--- config.mk ---
export PLATFORM = ihp-sg13g2
export DESIGN_NAME = instr_fetch
export DESIGN_NICKNAME = d
export VERILOG_FILES = /design/src/rtl/instr_fetch.sv
export SDC_FILE = /design/constraint.sdc
export NUM_CORES = 1
export LEC_CHECK = 0
export BUFFER_PORTS_ARGS = -buffer_cell sg13g2_buf_2
export CORE_MARGIN = 25
export CORE_UTILIZATION = 40
export DETAILED_ROUTE_END_ITERATION = 10
export PLACE_DENSITY = 0.72
export SYNTH_ARGS = -nofsm -noshare
export SYNTH_HDL_FRONTEND = slang
export SYNTH_SLANG_ARGS = --single-unit
--- constraint.sdc ---
create_clock -name clk -period 3.7 [get_ports clk]
set_input_delay 0.37 -clock clk [delete_from_list [all_inputs] [get_ports clk]]
set_output_delay 0.37 -clock clk [all_outputs]
set_load 0.02 [all_outputs]
--- src/rtl/instr_fetch.sv ---
// Instruction fetch unit: fetches one word, holds it for decode, then resolves the next PC.
// Optional FETCH_ALIGN_CHECK_EN: a misaligned target raises fetch_err and halts until reset.
module instr_fetch #(
  parameter logic [31:0] RESET_PC = 32'h0000_0000
) (
  input  logic        clk,
  input  logic        rst_n,
  output logic        imem_req,
  output logic [31:0] imem_addr,
  input  logic        imem_ready,
  input  logic [31:0] imem_rdata,
  output logic [31:0] instr,
  output logic [5:0]  opcode,
  output logic [5:0]  funct,
  output logic        instr_valid,
  output logic [31:0] pc_out,
  output logic [31:0] pc_plus4,
  input  logic        resolve,
  input  logic        branch,
  input  logic        jump,
  input  logic        is_jal,
  input  logic        is_jr,
  input  logic [2:0]  branchType,
  input  logic [31:0] rs_val,
  input  logic [31:0] rt_val,
  output logic        taken,
  output logic [31:0] next_pc,
  output logic        fetch_err
);

  typedef enum logic [1:0] {IDLE, FETCH, HOLD, HALT} state_t;

  state_t      state_reg;
  logic [31:0] pc_reg;
  logic [31:0] instr_reg;
  logic        instr_valid_reg;
  logic        imem_req_reg;
  logic        taken_reg;
  logic [31:0] next_pc_reg;

  logic        cond_true;
  logic        taken_next;
  logic [31:0] branch_off;
  logic [31:0] target_raw;
  logic [31:0] next_pc_next;
  logic        misaligned;

  // The link value is pc_plus4 itself, so is_jal never changes the target.
  logic unused_is_jal;
  assign unused_is_jal = is_jal;

  assign pc_plus4   = pc_reg + 32'd4;
  assign branch_off = {{14{instr_reg[15]}}, instr_reg[15:0], 2'b00};

  always_comb begin
    cond_true = 1'b0;
    case (branchType)
      3'b000: cond_true = (rs_val == rt_val);
      3'b001: cond_true = (rs_val != rt_val);
      3'b010: cond_true = ($signed(rs_val) >  $signed(rt_val));
      3'b011: cond_true = ($signed(rs_val) >= $signed(rt_val));
      3'b100: cond_true = ($signed(rs_val) <  $signed(rt_val));
      3'b101: cond_true = ($signed(rs_val) <= $signed(rt_val));
      3'b110: cond_true = (rs_val <= rt_val);
      default: cond_true = (rs_val > rt_val);
    endcase
  end

  always_comb begin
    target_raw = pc_plus4;
    taken_next = 1'b0;
    if (is_jr) begin
      target_raw = rs_val;
      taken_next = 1'b1;
    end else if (jump) begin
      target_raw = {pc_plus4[31:28], instr_reg[25:0], 2'b00};
      taken_next = 1'b1;
    end else if (branch && cond_true) begin
      target_raw = pc_plus4 + branch_off;
      taken_next = 1'b1;
    end
  end

`ifdef FETCH_ALIGN_CHECK_EN
  logic fetch_err_reg;
  assign next_pc_next = target_raw;
  assign misaligned   = (target_raw[1:0] != 2'b00);
  assign fetch_err    = fetch_err_reg;
`else
  assign next_pc_next = {target_raw[31:2], 2'b00};
  assign misaligned   = 1'b0;
  assign fetch_err    = 1'b0;
`endif

  always_ff @(posedge clk or negedge rst_n) begin
    if (!rst_n) begin
      state_reg       <= IDLE;
      pc_reg          <= RESET_PC;
      instr_reg       <= 32'd0;
      instr_valid_reg <= 1'b0;
      imem_req_reg    <= 1'b0;
      taken_reg       <= 1'b0;
      next_pc_reg     <= 32'd0;
`ifdef FETCH_ALIGN_CHECK_EN
      fetch_err_reg   <= 1'b0;
`endif
    end else begin
      case (state_reg)
        IDLE: begin
          state_reg    <= FETCH;
          imem_req_reg <= 1'b1;
        end
        FETCH: begin
          if (imem_ready) begin
            instr_reg       <= imem_rdata;
            instr_valid_reg <= 1'b1;
            imem_req_reg    <= 1'b0;
            state_reg       <= HOLD;
          end
        end
        HOLD: begin
          if (resolve) begin
            taken_reg       <= taken_next;
            next_pc_reg     <= next_pc_next;
            instr_valid_reg <= 1'b0;
            if (misaligned) begin
              // Bad target: stop requesting until the next reset.
              state_reg     <= HALT;
`ifdef FETCH_ALIGN_CHECK_EN
              fetch_err_reg <= 1'b1;
`endif
            end else begin
              pc_reg       <= next_pc_next;
              imem_req_reg <= 1'b1;
              state_reg    <= FETCH;
            end
          end
        end
        default: begin
          imem_req_reg <= 1'b0;
        end
      endcase
    end
  end

  assign imem_req    = imem_req_reg;
  assign imem_addr   = pc_reg;
  assign instr       = instr_reg;
  assign opcode      = instr_reg[31:26];
  assign funct       = instr_reg[5:0];
  assign instr_valid = instr_valid_reg;
  assign pc_out      = pc_reg;
  assign taken       = taken_reg;
  assign next_pc     = next_pc_reg;

endmodule

--- ihp-sg13g2_excerpts/config.mk ---
# Some lines of ihp-sg13g2/config.mk
# A value set with ?= is a default, which the design's own settings replace.
export DONT_USE_CELLS += \
sg13g2_lgcp_1 \
sg13g2_sighold \
sg13g2_slgcp_1 \
sg13g2_dfrbp_2
export IO_PLACER_V ?= Metal2
export IO_PLACER_H ?= Metal3
export CORE_MARGIN ?= 17.5
export PLACE_DENSITY ?= 0.65
export MIN_ROUTING_LAYER    ?= Metal2
export MAX_ROUTING_LAYER    ?= Metal5
--- ihp-sg13g2_excerpts/tech.lef ---
# Some lines of ihp-sg13g2/lef/sg13g2_tech.lef
LAYER Metal1
  TYPE ROUTING ;
  DIRECTION HORIZONTAL ;
  PITCH 0.42 ;
  WIDTH 0.16 ;
END Metal1
LAYER Metal2
  TYPE ROUTING ;
  DIRECTION VERTICAL ;
  PITCH 0.48 ;
  WIDTH 0.20 ;
END Metal2
LAYER Metal3
  TYPE ROUTING ;
  DIRECTION HORIZONTAL ;
  PITCH 0.42 ;
  WIDTH 0.20 ;
END Metal3
LAYER Metal4
  TYPE ROUTING ;
  DIRECTION VERTICAL ;
  PITCH 0.48 ;
  WIDTH 0.20 ;
END Metal4
LAYER Metal5
  TYPE ROUTING ;
  DIRECTION HORIZONTAL ;
  PITCH 0.42 ;
  WIDTH 0.20 ;
END Metal5
# Some lines of ihp-sg13g2/lef/sg13g2_stdcell.lef
SITE CoreSite
  CLASS CORE ;
  SIZE 0.48 BY 3.78 ;
END CoreSite
--- ihp-sg13g2_excerpts/setRC.tcl ---
# Some lines of ihp-sg13g2/setRC.tcl
# Resistance in kohm and capacitance in pF, per um of wire. Final timing uses extracted values instead.
set_layer_rc -layer Metal2 -resistance 2.53519E-03 -capacitance 1.69121E-04
set_layer_rc -layer Metal3 -resistance 1.54329E-03 -capacitance 1.82832E-04
set_layer_rc -layer Metal4 -resistance 6.31424E-04 -capacitance 1.66454E-04
set_layer_rc -layer Metal5 -resistance 6.84051E-04 -capacitance 8.57431E-05
set_wire_rc -signal -resistance 2.07259E-03 -capacitance 1.73072E-04
set_wire_rc -clock -resistance 2.48603E-03 -capacitance 1.44812E-04
--- ihp-sg13g2_excerpts/cells.lib ---
/* Excerpt of the cell library that the flow read, with its values unchanged. It holds, for a
   selection of cell families, the type with the most instances after synthesis of the first run. It
   also covers part of the worst setup path after synthesis of the first run. Delay tables are given
   for some arcs of that path, cut to the rows and columns near its slews and loads. Where several
   tables fit an arc's edges, the slowest sets its delay; tables that set no delay on this path are
   left out. Everything else is left out. */
/* ihp-sg13g2/lib/sg13g2_stdcell_typ_1p20V_25C.lib */
library (sg13g2_stdcell_typ_1p20V_25C) {
  delay_model : table_lookup;
  capacitive_load_unit (1,pf);
  leakage_power_unit : "1pW";
  time_unit : "1ns";
  voltage_unit : "1V";
  nom_temperature : 25;
  nom_voltage : 1.2;
  operating_conditions (sg13g2_stdcell_typ_1p20V_25C) {
    process : 1;
    temperature : 25;
    voltage : 1.2;
  }
  lu_table_template (TIMING_DELAY_7x7ds1) {
    variable_1 : input_net_transition;
    variable_2 : total_output_net_capacitance;
  }
  cell (sg13g2_a221oi_1) {
    area : 14.5152;
    pin (Y) {
      direction : "output";
      function : "!((A1*A2)+(B1*B2)+C1)";
      timing () {
        related_pin : "B1";
        timing_sense : negative_unate;
        timing_type : combinational;
        when : "(A1 * !A2 * B2 * !C1)";
        cell_rise (TIMING_DELAY_7x7ds1) {
          index_1 ("0.0186, 0.0966, 0.174");
          index_2 ("0.001, 0.0234");
          values ( \
            "0.0954356, 0.296232", \
            "0.122105, 0.32595", \
            "0.141586, 0.351917" \
          );
        }
      }
    }
    pin (A1) {
      direction : "input";
      capacitance : 0.00296655;
    }
    pin (A2) {
      direction : "input";
      capacitance : 0.00300247;
    }
    pin (B1) {
      direction : "input";
      capacitance : 0.00292453;
    }
    pin (B2) {
      direction : "input";
      capacitance : 0.00302059;
    }
    pin (C1) {
      direction : "input";
      capacitance : 0.0028559;
    }
  }
  cell (sg13g2_buf_1) {
    area : 7.2576;
    cell_leakage_power : 110.317;
    pin (X) {
      direction : "output";
      function : "A";
    }
    pin (A) {
      direction : "input";
      capacitance : 0.00226339;
    }
  }
  cell (sg13g2_buf_4) {
    area : 14.5152;
    pin (X) {
      direction : "output";
      function : "A";
      timing () {
        related_pin : "A";
        timing_sense : positive_unate;
        timing_type : combinational;
        cell_rise (TIMING_DELAY_7x7ds1) {
          index_1 ("0.0186, 0.0966, 0.174");
          index_2 ("0.001, 0.0936");
          values ( \
            "0.0708627, 0.146472", \
            "0.112562, 0.189354", \
            "0.142069, 0.221334" \
          );
        }
      }
    }
    pin (A) {
      direction : "input";
      capacitance : 0.00370215;
    }
  }
  cell (sg13g2_dfrbpq_1) {
    area : 48.9888;
    cell_leakage_power : 510.516;
    pin (Q) {
      direction : "output";
      function : "IQ";
    }
    pin (CLK) {
      direction : "input";
      capacitance : 0.00276968;
    }
    pin (D) {
      direction : "input";
      capacitance : 0.00141962;
    }
    pin (RESET_B) {
      direction : "input";
      capacitance : 0.00508666;
    }
    ff (IQ,IQN) {
      clear : "RESET_B'";
      clocked_on : "CLK";
      next_state : "D";
    }
  }
  cell (sg13g2_nand2_1) {
    area : 7.2576;
    cell_leakage_power : 81.2456;
    pin (Y) {
      direction : "output";
      function : "!(A*B)";
    }
    pin (A) {
      direction : "input";
      capacitance : 0.00288593;
    }
    pin (B) {
      direction : "input";
      capacitance : 0.00297812;
    }
  }
  cell (sg13g2_nor2_1) {
    area : 7.2576;
    cell_leakage_power : 82.9235;
    pin (Y) {
      direction : "output";
      function : "!(A+B)";
    }
    pin (A) {
      direction : "input";
      capacitance : 0.00304068;
    }
    pin (B) {
      direction : "input";
      capacitance : 0.00291906;
    }
  }
  cell (sg13g2_o21ai_1) {
    area : 9.072;
    cell_leakage_power : 126.64;
    pin (Y) {
      direction : "output";
      function : "!((A1+A2)*B1)";
      timing () {
        related_pin : "A2";
        timing_sense : negative_unate;
        timing_type : combinational;
        cell_rise (TIMING_DELAY_7x7ds1) {
          index_1 ("0.0186, 0.0966");
          index_2 ("0.001, 0.0234, 0.039");
          values ( \
            "0.0584838, 0.216364, 0.323736", \
            "0.0878974, 0.251992, 0.359716" \
          );
        }
      }
    }
    pin (A1) {
      direction : "input";
      capacitance : 0.00337155;
    }
    pin (A2) {
      direction : "input";
      capacitance : 0.0033406;
    }
    pin (B1) {
      direction : "input";
      capacitance : 0.00320963;
    }
  }
  cell (sg13g2_or2_1) {
    area : 9.072;
    pin (X) {
      direction : "output";
      function : "(A+B)";
      timing () {
        related_pin : "B";
        timing_sense : positive_unate;
        timing_type : combinational;
        cell_rise (TIMING_DELAY_7x7ds1) {
          index_1 ("0.3294, 0.6408, 1.263");
          index_2 ("0.001, 0.0234");
          values ( \
            "0.137422, 0.208057", \
            "0.17784, 0.256269", \
            "0.228646, 0.320902" \
          );
        }
      }
    }
    pin (A) {
      direction : "input";
      capacitance : 0.00246875;
    }
    pin (B) {
      direction : "input";
      capacitance : 0.00229712;
    }
  }
  cell (sg13g2_xor2_1) {
    area : 14.5152;
    pin (X) {
      direction : "output";
      function : "(A^B)";
      timing () {
        related_pin : "B";
        timing_sense : positive_unate;
        timing_type : combinational;
        when : "!A";
        cell_rise (TIMING_DELAY_7x7ds1) {
          index_1 ("0.0966, 0.174");
          index_2 ("0.001, 0.0234, 0.039");
          values ( \
            "0.106176, 0.236836, 0.326459", \
            "0.127468, 0.258204, 0.347816" \
          );
        }
      }
    }
    pin (A) {
      direction : "input";
      capacitance : 0.00574527;
    }
    pin (B) {
      direction : "input";
      capacitance : 0.00513561;
    }
  }
}
### Cells and area after synthesis of the first run, for the excerpt's cell types

Cells by type:

| cell type | number | area of all instances (um^2) |
|---|---|---|
| buf_1 | 152 | 1103.2 |
| o21ai_1 | 109 | 988.8 |
| nand2_1 | 96 | 696.7 |
| nor2_1 | 92 | 667.7 |
| dfrbpq_1 | 67 | 3282.2 |
| a221oi_1 | 46 | 667.7 |
| xor2_1 | 16 | 232.2 |
| buf_4 | 13 | 188.7 |
| or2_1 | 12 | 108.9 |
| types not in the excerpt (31) | 668 | 7327.7 |
| total | 1271 | 15263.9 |

### Cell delays on the worst setup path before layout of the first run

OpenSTA, ideal clock, no wires.

| start of the path | value |
|---|---|
| path kind | reg2reg |
| clock arrival at the launching flip-flop | 0.0000 ns |

Arcs:

| cell type | pins | edge in and out | input transition (ns) | fanout | load (pF) | arc delay (ns) |
|---|---|---|---|---|---|---|
| dfrbpq_1 | CLK->Q | rise->rise | 0.0000 | 4 | 0.0333 | 0.2399 |
| buf_8 | A->X | rise->rise | 0.1427 | 8 | 0.0236 | 0.1175 |
| nand4_1 | C->Y | rise->fall | 0.0311 | 1 | 0.0036 | 0.1036 |
| buf_4 | A->X | fall->fall | 0.0921 | 5 | 0.0232 | 0.1133 |
| nor3_2 | B->Y | fall->rise | 0.0347 | 4 | 0.0170 | 0.1414 |
| xor2_1 | B->X | rise->rise | 0.1427 | 7 | 0.0374 | 0.3299 |
| or2_1 | B->X | rise->rise | 0.3327 | 1 | 0.0087 | 0.1622 |
| buf_8 | A->X | rise->rise | 0.0549 | 4 | 0.0112 | 0.0775 |
| nand4_1 | C->Y | rise->fall | 0.0210 | 1 | 0.0032 | 0.0971 |
| o21ai_1 | A2->Y | fall->rise | 0.0767 | 1 | 0.0039 | 0.1012 |
| buf_4 | A->X | rise->rise | 0.0825 | 7 | 0.0208 | 0.1214 |
| o21ai_1 | A2->Y | rise->fall | 0.0403 | 3 | 0.0109 | 0.0888 |
| and2_1 | B->X | fall->fall | 0.1229 | 1 | 0.0036 | 0.1119 |
| buf_4 | A->X | fall->fall | 0.0259 | 8 | 0.0249 | 0.0825 |
| or4_1 | C->X | fall->fall | 0.0340 | 1 | 0.0030 | 0.1790 |
| a21oi_1 | A2->Y | fall->rise | 0.0423 | 1 | 0.0051 | 0.0879 |
| xnor2_1 | B->Y | rise->fall | 0.0721 | 1 | 0.0029 | 0.0683 |
| a221oi_1 | B1->Y | fall->rise | 0.0614 | 1 | 0.0014 | 0.1138 |

| at the end point | value |
|---|---|
| arrival time | 2.3372 ns |
| data required time | 3.5621 ns |
| slack | 1.2249 ns |

==> results.json, run 1 <==
{
  "outcome": "finished, violations left",
  "violations": "max-fanout violations",
  "ys.flop_type": "dfrbpq_1",
  "drt_iter0_drc": 669,
  "die_h_um": 245,
  "top_layer": "Metal5",
  "nNetsFinal": 1596,
  "worst_hold_path_type": "primary input to flop",
  "num_vias": 9627,
  "post_cts_resized": 0,
  "syn-mean-instance-area_sq_um": 12.0,
  "grt_pass1_wl_mm": 67.8,
  "tapCellCount": 0,
  "synthTopCellsByCount": "152 x buf_1, 109 x o21ai_1, 96 x nand2_1",
  "metal4WireLength_mm": 1.74,
  "fin_setup_tns_ns": 0,
  "placed_cell_area_sq_um": 16900,
  "p_comb_share_pct": 53.7,
  "initial_core_util_pct": 40.6,
  "timing.fmax_mhz": 328,
  "p_switching_mw": 2.40,
  "synthToLayoutAreaGrowth_pct": 16.0,
  "crit_type": "flop to flop",
  "htree_levels": 4,
  "yosysMostFrequentCell": "buf_1",
  "worstMarginPinSlew_ns": 0.464,
  "die_w_um": 245,
  "cts_sinks": 67,
  "ant_nets": 0,
  "min_period_ns": 3.05,
  "start_kind": "flop",
  "drt_wl_total_mm": 45.8,
  "drc": 0,
  "cp.required_ns": 3.87,
  "leakagePower_nw": 1330,
  "synth_top_area_share_pct": 21.5,
  "sequentialPowerShare_pct": 29.1,
  "skew_ns": 0.0223,
  "viasPerCell": 6.42,
  "dr.pass1.iters": 4,
  "clk_pin_slew_ns": 0.03,
  "syn-cell-area_sq_um": 15300,
  "maxSlewHeadroom_pct": 81.5,
  "synth.largest_area_cell": "dfrbpq_1",
  "synth_warnings": 1,
  "num_rows": 51,
  "n_fill_cell": 2322,
  "cp-end-kind": "flop",
  "largest_register_ffs": 32,
  "utilization_pct": 47.1,
  "stdcell_area_sq_um": 17700,
  "ctsRootBufferMaster": "buf_8",
  "ys_seq_area_share_pct": 21.5,
  "hold_ws_ns": 0.253,
  "synth.area.top_cells": "dfrbpq_1 22%, buf_1 7.2%, o21ai_1 6.5%",
  "ios": 283,
  "place_congestion": 0.576,
  "cts_setup_buffers": 0,
  "dp_hpwl_mm": 38.1,
  "ir_drop_mv": 6.02,
  "ys_seq_elements": 67,
  "die-area_sq_um": 60200,
  "drv_fanout": 1,
  "ys_types": 40,
  "metal2Wirelength_mm": 23.2,
  "avgRoutedWirePerCell_um": 30.5,
  "drive_gt1_share_pct": 20.7,
  "hold_violations": 0,
  "maxCapViolCount": 0,
  "crit_arrival_ns": 3.22,
  "rsz0062_at_grt": "false",
  "slew_viol_final": 0,
  "post-route-period-util_pct": 82.4,
  "p_clk_share_pct": 17.1,
  "cts_tree": "done",
  "grt_pass1_vias": 9410,
  "routed-wl-metal3_mm": 20.9,
  "swShare_pct": 43.0,
  "clk_latency_ns": 0.31,
  "portBuffers": 272,
  "clk_path_buf_depth": 2,
  "core_sq_um": 37600,
  "cts_buffers": 17,
  "worstPathMaxFanout": 8,
  "antenna_found_initial": 0,
  "cts_hold_buf": 0,
  "powerDensity_nw_per_um2": 316,
  "grt_usage_pct": 9.67,
  "antenna_cells": 0,
  "p_int_mw": 3.18,
  "synth_cells": 1271,
  "grt-ovfl-total": 0,
  "setup_viol": 0,
  "grt_max_degree": 17
}
cell families (layout without fill, tap and decap cells):
family	count (synthesis)	count (layout)	share of synthesized area, %
other	1	9	0.0475
AO/OA/AOI/OAI	268	268	18.5
AND/OR/NAND/NOR	572	572	35.2
flip-flops	67	67	21.5
buffers and inverters	257	478	13.5
multiplexers	49	49	5.85
XOR/XNOR	57	57	5.42
critical path, cell delays in order, from the launching register on:
cell	delay, ns
dfrbpq_1	0.26
nand4_1	0.45
nor4_2	0.44
nor4_1	0.11
a221oi_1	0.22
nand4_1	0.15
o21ai_1	0.37
o21ai_1	0.19
and2_1	0.21
o21ai_1	0.15
nand2_2	0.10
mux2_1	0.16
nor4_2	0.13
worst paths after layout:
check | cells past startpoint | slack [ns] | endpoint | startpoint
max | 12 | 0.65 | imem_addr[25]$_DFFE_PN0P_ | imem_addr[9]$_DFFE_PN0P_
min | 2 | 0.25 | instr[30]$_DFFE_PN0P_ | imem_rdata[30]
max reg2reg | 12 | 0.65 | imem_addr[25]$_DFFE_PN0P_ | imem_addr[9]$_DFFE_PN0P_
min reg2reg | 2 | 0.32 | imem_req$_DFFE_PN0P_ | imem_req$_DFFE_PN0P_
max in group asynchronous | 4 | 2.53 | imem_addr[2]$_DFFE_PN0P_ | rst_n
min in group asynchronous | 1 | 0.27 | instr[16]$_DFFE_PN0P_ | rst_n
layer usage:
metal / up-vias / global-route usage, %
Metal1: 4875 / -
Metal2: 4452 / 23.4
Metal5: - / 0
Metal4: 5 / 0.220
Metal3: 295 / 15.9
per-stage QoR:
step	setup slack (ns)	std cells	power, mW
6_report	0.650	1500	5.59
5_1_grt	0.530	1500	5.97
4_1_cts	0.764	1500	5.62
3_5_place_dp	0.644	1470	4.62
3_3_place_gp	0.723	1470	4.57
2_1_floorplan	1.22	1279	3.70
power by group through the flow:
stage / combinational (mW) / clock [mW] / sequential [mW]
after CTS: 3.00 / 0.977 / 1.64
after global placement: 2.94 / 0 / 1.64
final: 3.00 / 0.957 / 1.63
after floorplan: 1.98 / 0 / 1.71
after global routing: 3.28 / 1.02 / 1.67
after detailed placement: 2.98 / 0 / 1.64
cells in the final DEF, fill, tap and decap left out, drive strengths merged, types with 31 or more instances in the layout:
| master | instances |
|---|---|
| a21oi | 68 |
| nor2b | 35 |
| nor2 | 94 |
| dfrbpq | 67 |
| nand2b | 57 |
| o21ai | 109 |
| nand4 | 50 |
| xnor2 | 41 |
| nor4 | 31 |
| buf | 398 |
| and2 | 33 |
| inv | 80 |
| nand2 | 99 |
| a221oi | 46 |
| mux2 | 49 |
| nor3 | 51 |
| nand3 | 44 |
layout make-up:
| cell class | instances | area (sq um) | share of cell area (%) |
|---|---|---|---|
| multi-input cells | 946 | 9920 | 56.0 |
| flip-flops and latches | 67 | 3280 | 18.5 |
| repair buffers | 381 | 3260 | 18.4 |
| clock buffers | 17 | 749 | 4.23 |
| inverters | 67 | 367 | 2.07 |
| clock inverters | 13 | 70.8 | 0.400 |
| tie cells | 9 | 65.3 | 0.369 |
Power figures use the tool's default switching activity.
==> inputs of run 2 (changes only) <==
==> constraint.sdc (replaced) <==
create_clock -name clk -period 3.1 [get_ports clk]
set_input_delay 0.31 -clock clk [delete_from_list [all_inputs] [get_ports clk]]
set_output_delay 0.31 -clock clk [all_outputs]
set_load 0.02 [all_outputs]
==> run 2 against run 1 <==
Against the previous run: the run still ends with max-fanout violations unresolved; clock skew is 0.017 ns lower; cell area increased by 0.55%; critical endpoint is now pc_plus4[30]; via count up 1.4%; routed wire length rose by 0.38%; clock power up 20%; largest power group unchanged.
==> results.json, run 2 (synthesis gave the netlist of run 1 again) <==
{
  "post-place-ws_ns": 0.312,
  "ff_latch_area_sq_um": 3280,
  "worstPathMaxFanout": 8,
  "cts_hold_buf": 0,
  "n_fill_cell": 2391,
  "min_period_ns": 2.89,
  "num_rows": 51,
  "ant_nets": 0,
  "viasPerCell": 6.45,
  "rsz0062_at_grt": "false",
  "drc": 0,
  "drt_iter0_drc": 743,
  "synthToLayoutAreaGrowth_pct": 16.7,
  "largest_register_ffs": 32,
  "antenna_cells": 0,
  "crit_arrival_ns": 2.58,
  "grt-ovfl-total": 0,
  "violations": "max-fanout violations",
  "grt_pass1_wl_mm": 68.6,
  "cts_tree": "done",
  "place_congestion": 0.576,
  "multi_input_comb_area_sq_um": 9920,
  "ios": 283,
  "finalPower_mw": 6.71,
  "cts_setup_buffers": 0,
  "cp_common_cell": "and4_1",
  "clk_pin_slew_ns": 0.03,
  "dp_hpwl_mm": 38.8,
  "critPathSlowestCell": "nand4_1",
  "avgRoutedWirePerCell_um": 30.4,
  "skew_ns": 0.00560,
  "grt_pass1_vias": 9534,
  "cp.required_ns": 2.79,
  "path_cells": "and4_1, nand4_1, nor3_2, and4_1, and2_1, nand2_1, xnor2_1, buf_2",
  "clk_path_buf_depth": 2,
  "drv_fanout": 1,
  "holdPathStages": 2,
  "cpLargestDelayFamily": "simple AND/OR/NAND/NOR gates",
  "core_sq_um": 37600,
  "path_buf_inv": 1,
  "start_kind": "flop",
  "powerDensity_nw_per_um2": 377,
  "outcome": "finished, violations left",
  "leakagePower_nw": 1310,
  "grt_usage_pct": 9.78,
  "antenna_found_initial": 0,
  "rr_worst_depth": 11,
  "hold_violations": 0,
  "die_h_um": 245,
  "worstMarginPinSlew_ns": 0.413,
  "maxSlewHeadroom_pct": 83.5,
  "clk_latency_ns": 0.30,
  "drt_wl_total_mm": 46.0,
  "dr.pass1.iters": 4,
  "mostFrequentLayoutCells": "275 x buf_2, 119 x buf_1, 109 x o21ai_1",
  "slew_viol_final": 0,
  "fin_setup_tns_ns": 0,
  "post-route-period-util_pct": 93.2,
  "setup_viol": 0,
  "dp.cells": 1483,
  "utilization_pct": 47.4,
  "tapCellCount": 0,
  "timing.fmax_mhz": 346,
  "cts_sinks": 67,
  "slowest_delay_ns": 0.41,
  "finalWorstSetupSlack_ns": 0.211,
  "htree_levels": 4,
  "worst_hold_path_type": "primary input to flop",
  "final_common_cell": "buf_2",
  "die-area_sq_um": 60200,
  "worst-path-stages": 8,
  "finalNonFillerCells": 1513,
  "portBuffers": 272,
  "initial_core_util_pct": 40.6,
  "cts_buffers": 17,
  "crit_type": "flop to output pin",
  "ctsRootBufferMaster": "buf_8",
  "ir_drop_mv": 10.9,
  "cp-end-kind": "output pin",
  "num_vias": 9761,
  "post_cts_resized": 0,
  "drive_gt1_share_pct": 20.7,
  "die_w_um": 245,
  "maxCapViolCount": 0,
  "nNetsFinal": 1609,
  "grt_max_degree": 17,
  "r2r_setup_slack_ns": 0.25
}
[run 2: cell count changes in the layout (fill, tap and decap cells not counted)]
cell | previous run | this run
buf_2 | 273 | 275
buf_1 | 108 | 119
[run 2: metal layers]
| metal | vias up | routed length (um) | track usage (%) |
|---|---|---|---|
| Metal1 | 4902 | - | - |
| Metal3 | 277 | 21000 | 15.9 |
| Metal2 | 4582 | 23500 | 24.0 |
| Metal4 | 0 | 1510 | 0.0779 |
| Metal5 | - | 0 | 0 |
[run 2: worst paths after layout]
kind                                                  end                      from
max in group asynchronous       imem_addr[31]$_DFFE_PN0P_                     rst_n
worst min-delay path                 instr[6]$_DFFE_PN0P_             imem_rdata[6]
worst max register to register  imem_addr[29]$_DFFE_PN0P_  imem_addr[5]$_DFFE_PN0P_
worst min register to register    instr_valid$_DFFE_PN0P_   instr_valid$_DFFE_PN0P_
min in group asynchronous       imem_addr[19]$_DFFE_PN0P_                     rst_n
worst max-delay path                         pc_plus4[30]  imem_addr[5]$_DFFE_PN0P_
[run 2: stage by stage]
step                      hold slack, ns  instance area (sq um)
after floorplan                    0.285                  15300
after global placement             0.292                  17000
after detailed placement           0.292                  17000
after CTS                          0.170                  17800
after global routing               0.158                  17800
final                              0.202                  17800
[run 2: final cells by class]
class | count | area share (%)
Clock inverter | 13 | 0.397
Timing Repair Buffer | 394 | 18.9
Multi-Input combinational cell | 946 | 55.7
Inverter | 67 | 2.06
Sequential cell | 67 | 18.4
Tie cell | 9 | 0.367
Clock buffer | 17 | 4.21
[run 2: report_power, final]
| part | switching [mW] | total (mW) | internal (mW) |
|---|---|---|---|
| sequential | 0.290 | 1.95 | 1.66 |
| clock | 0.361 | 1.15 | 0.784 |
| combinational | 2.26 | 3.62 | 1.36 |
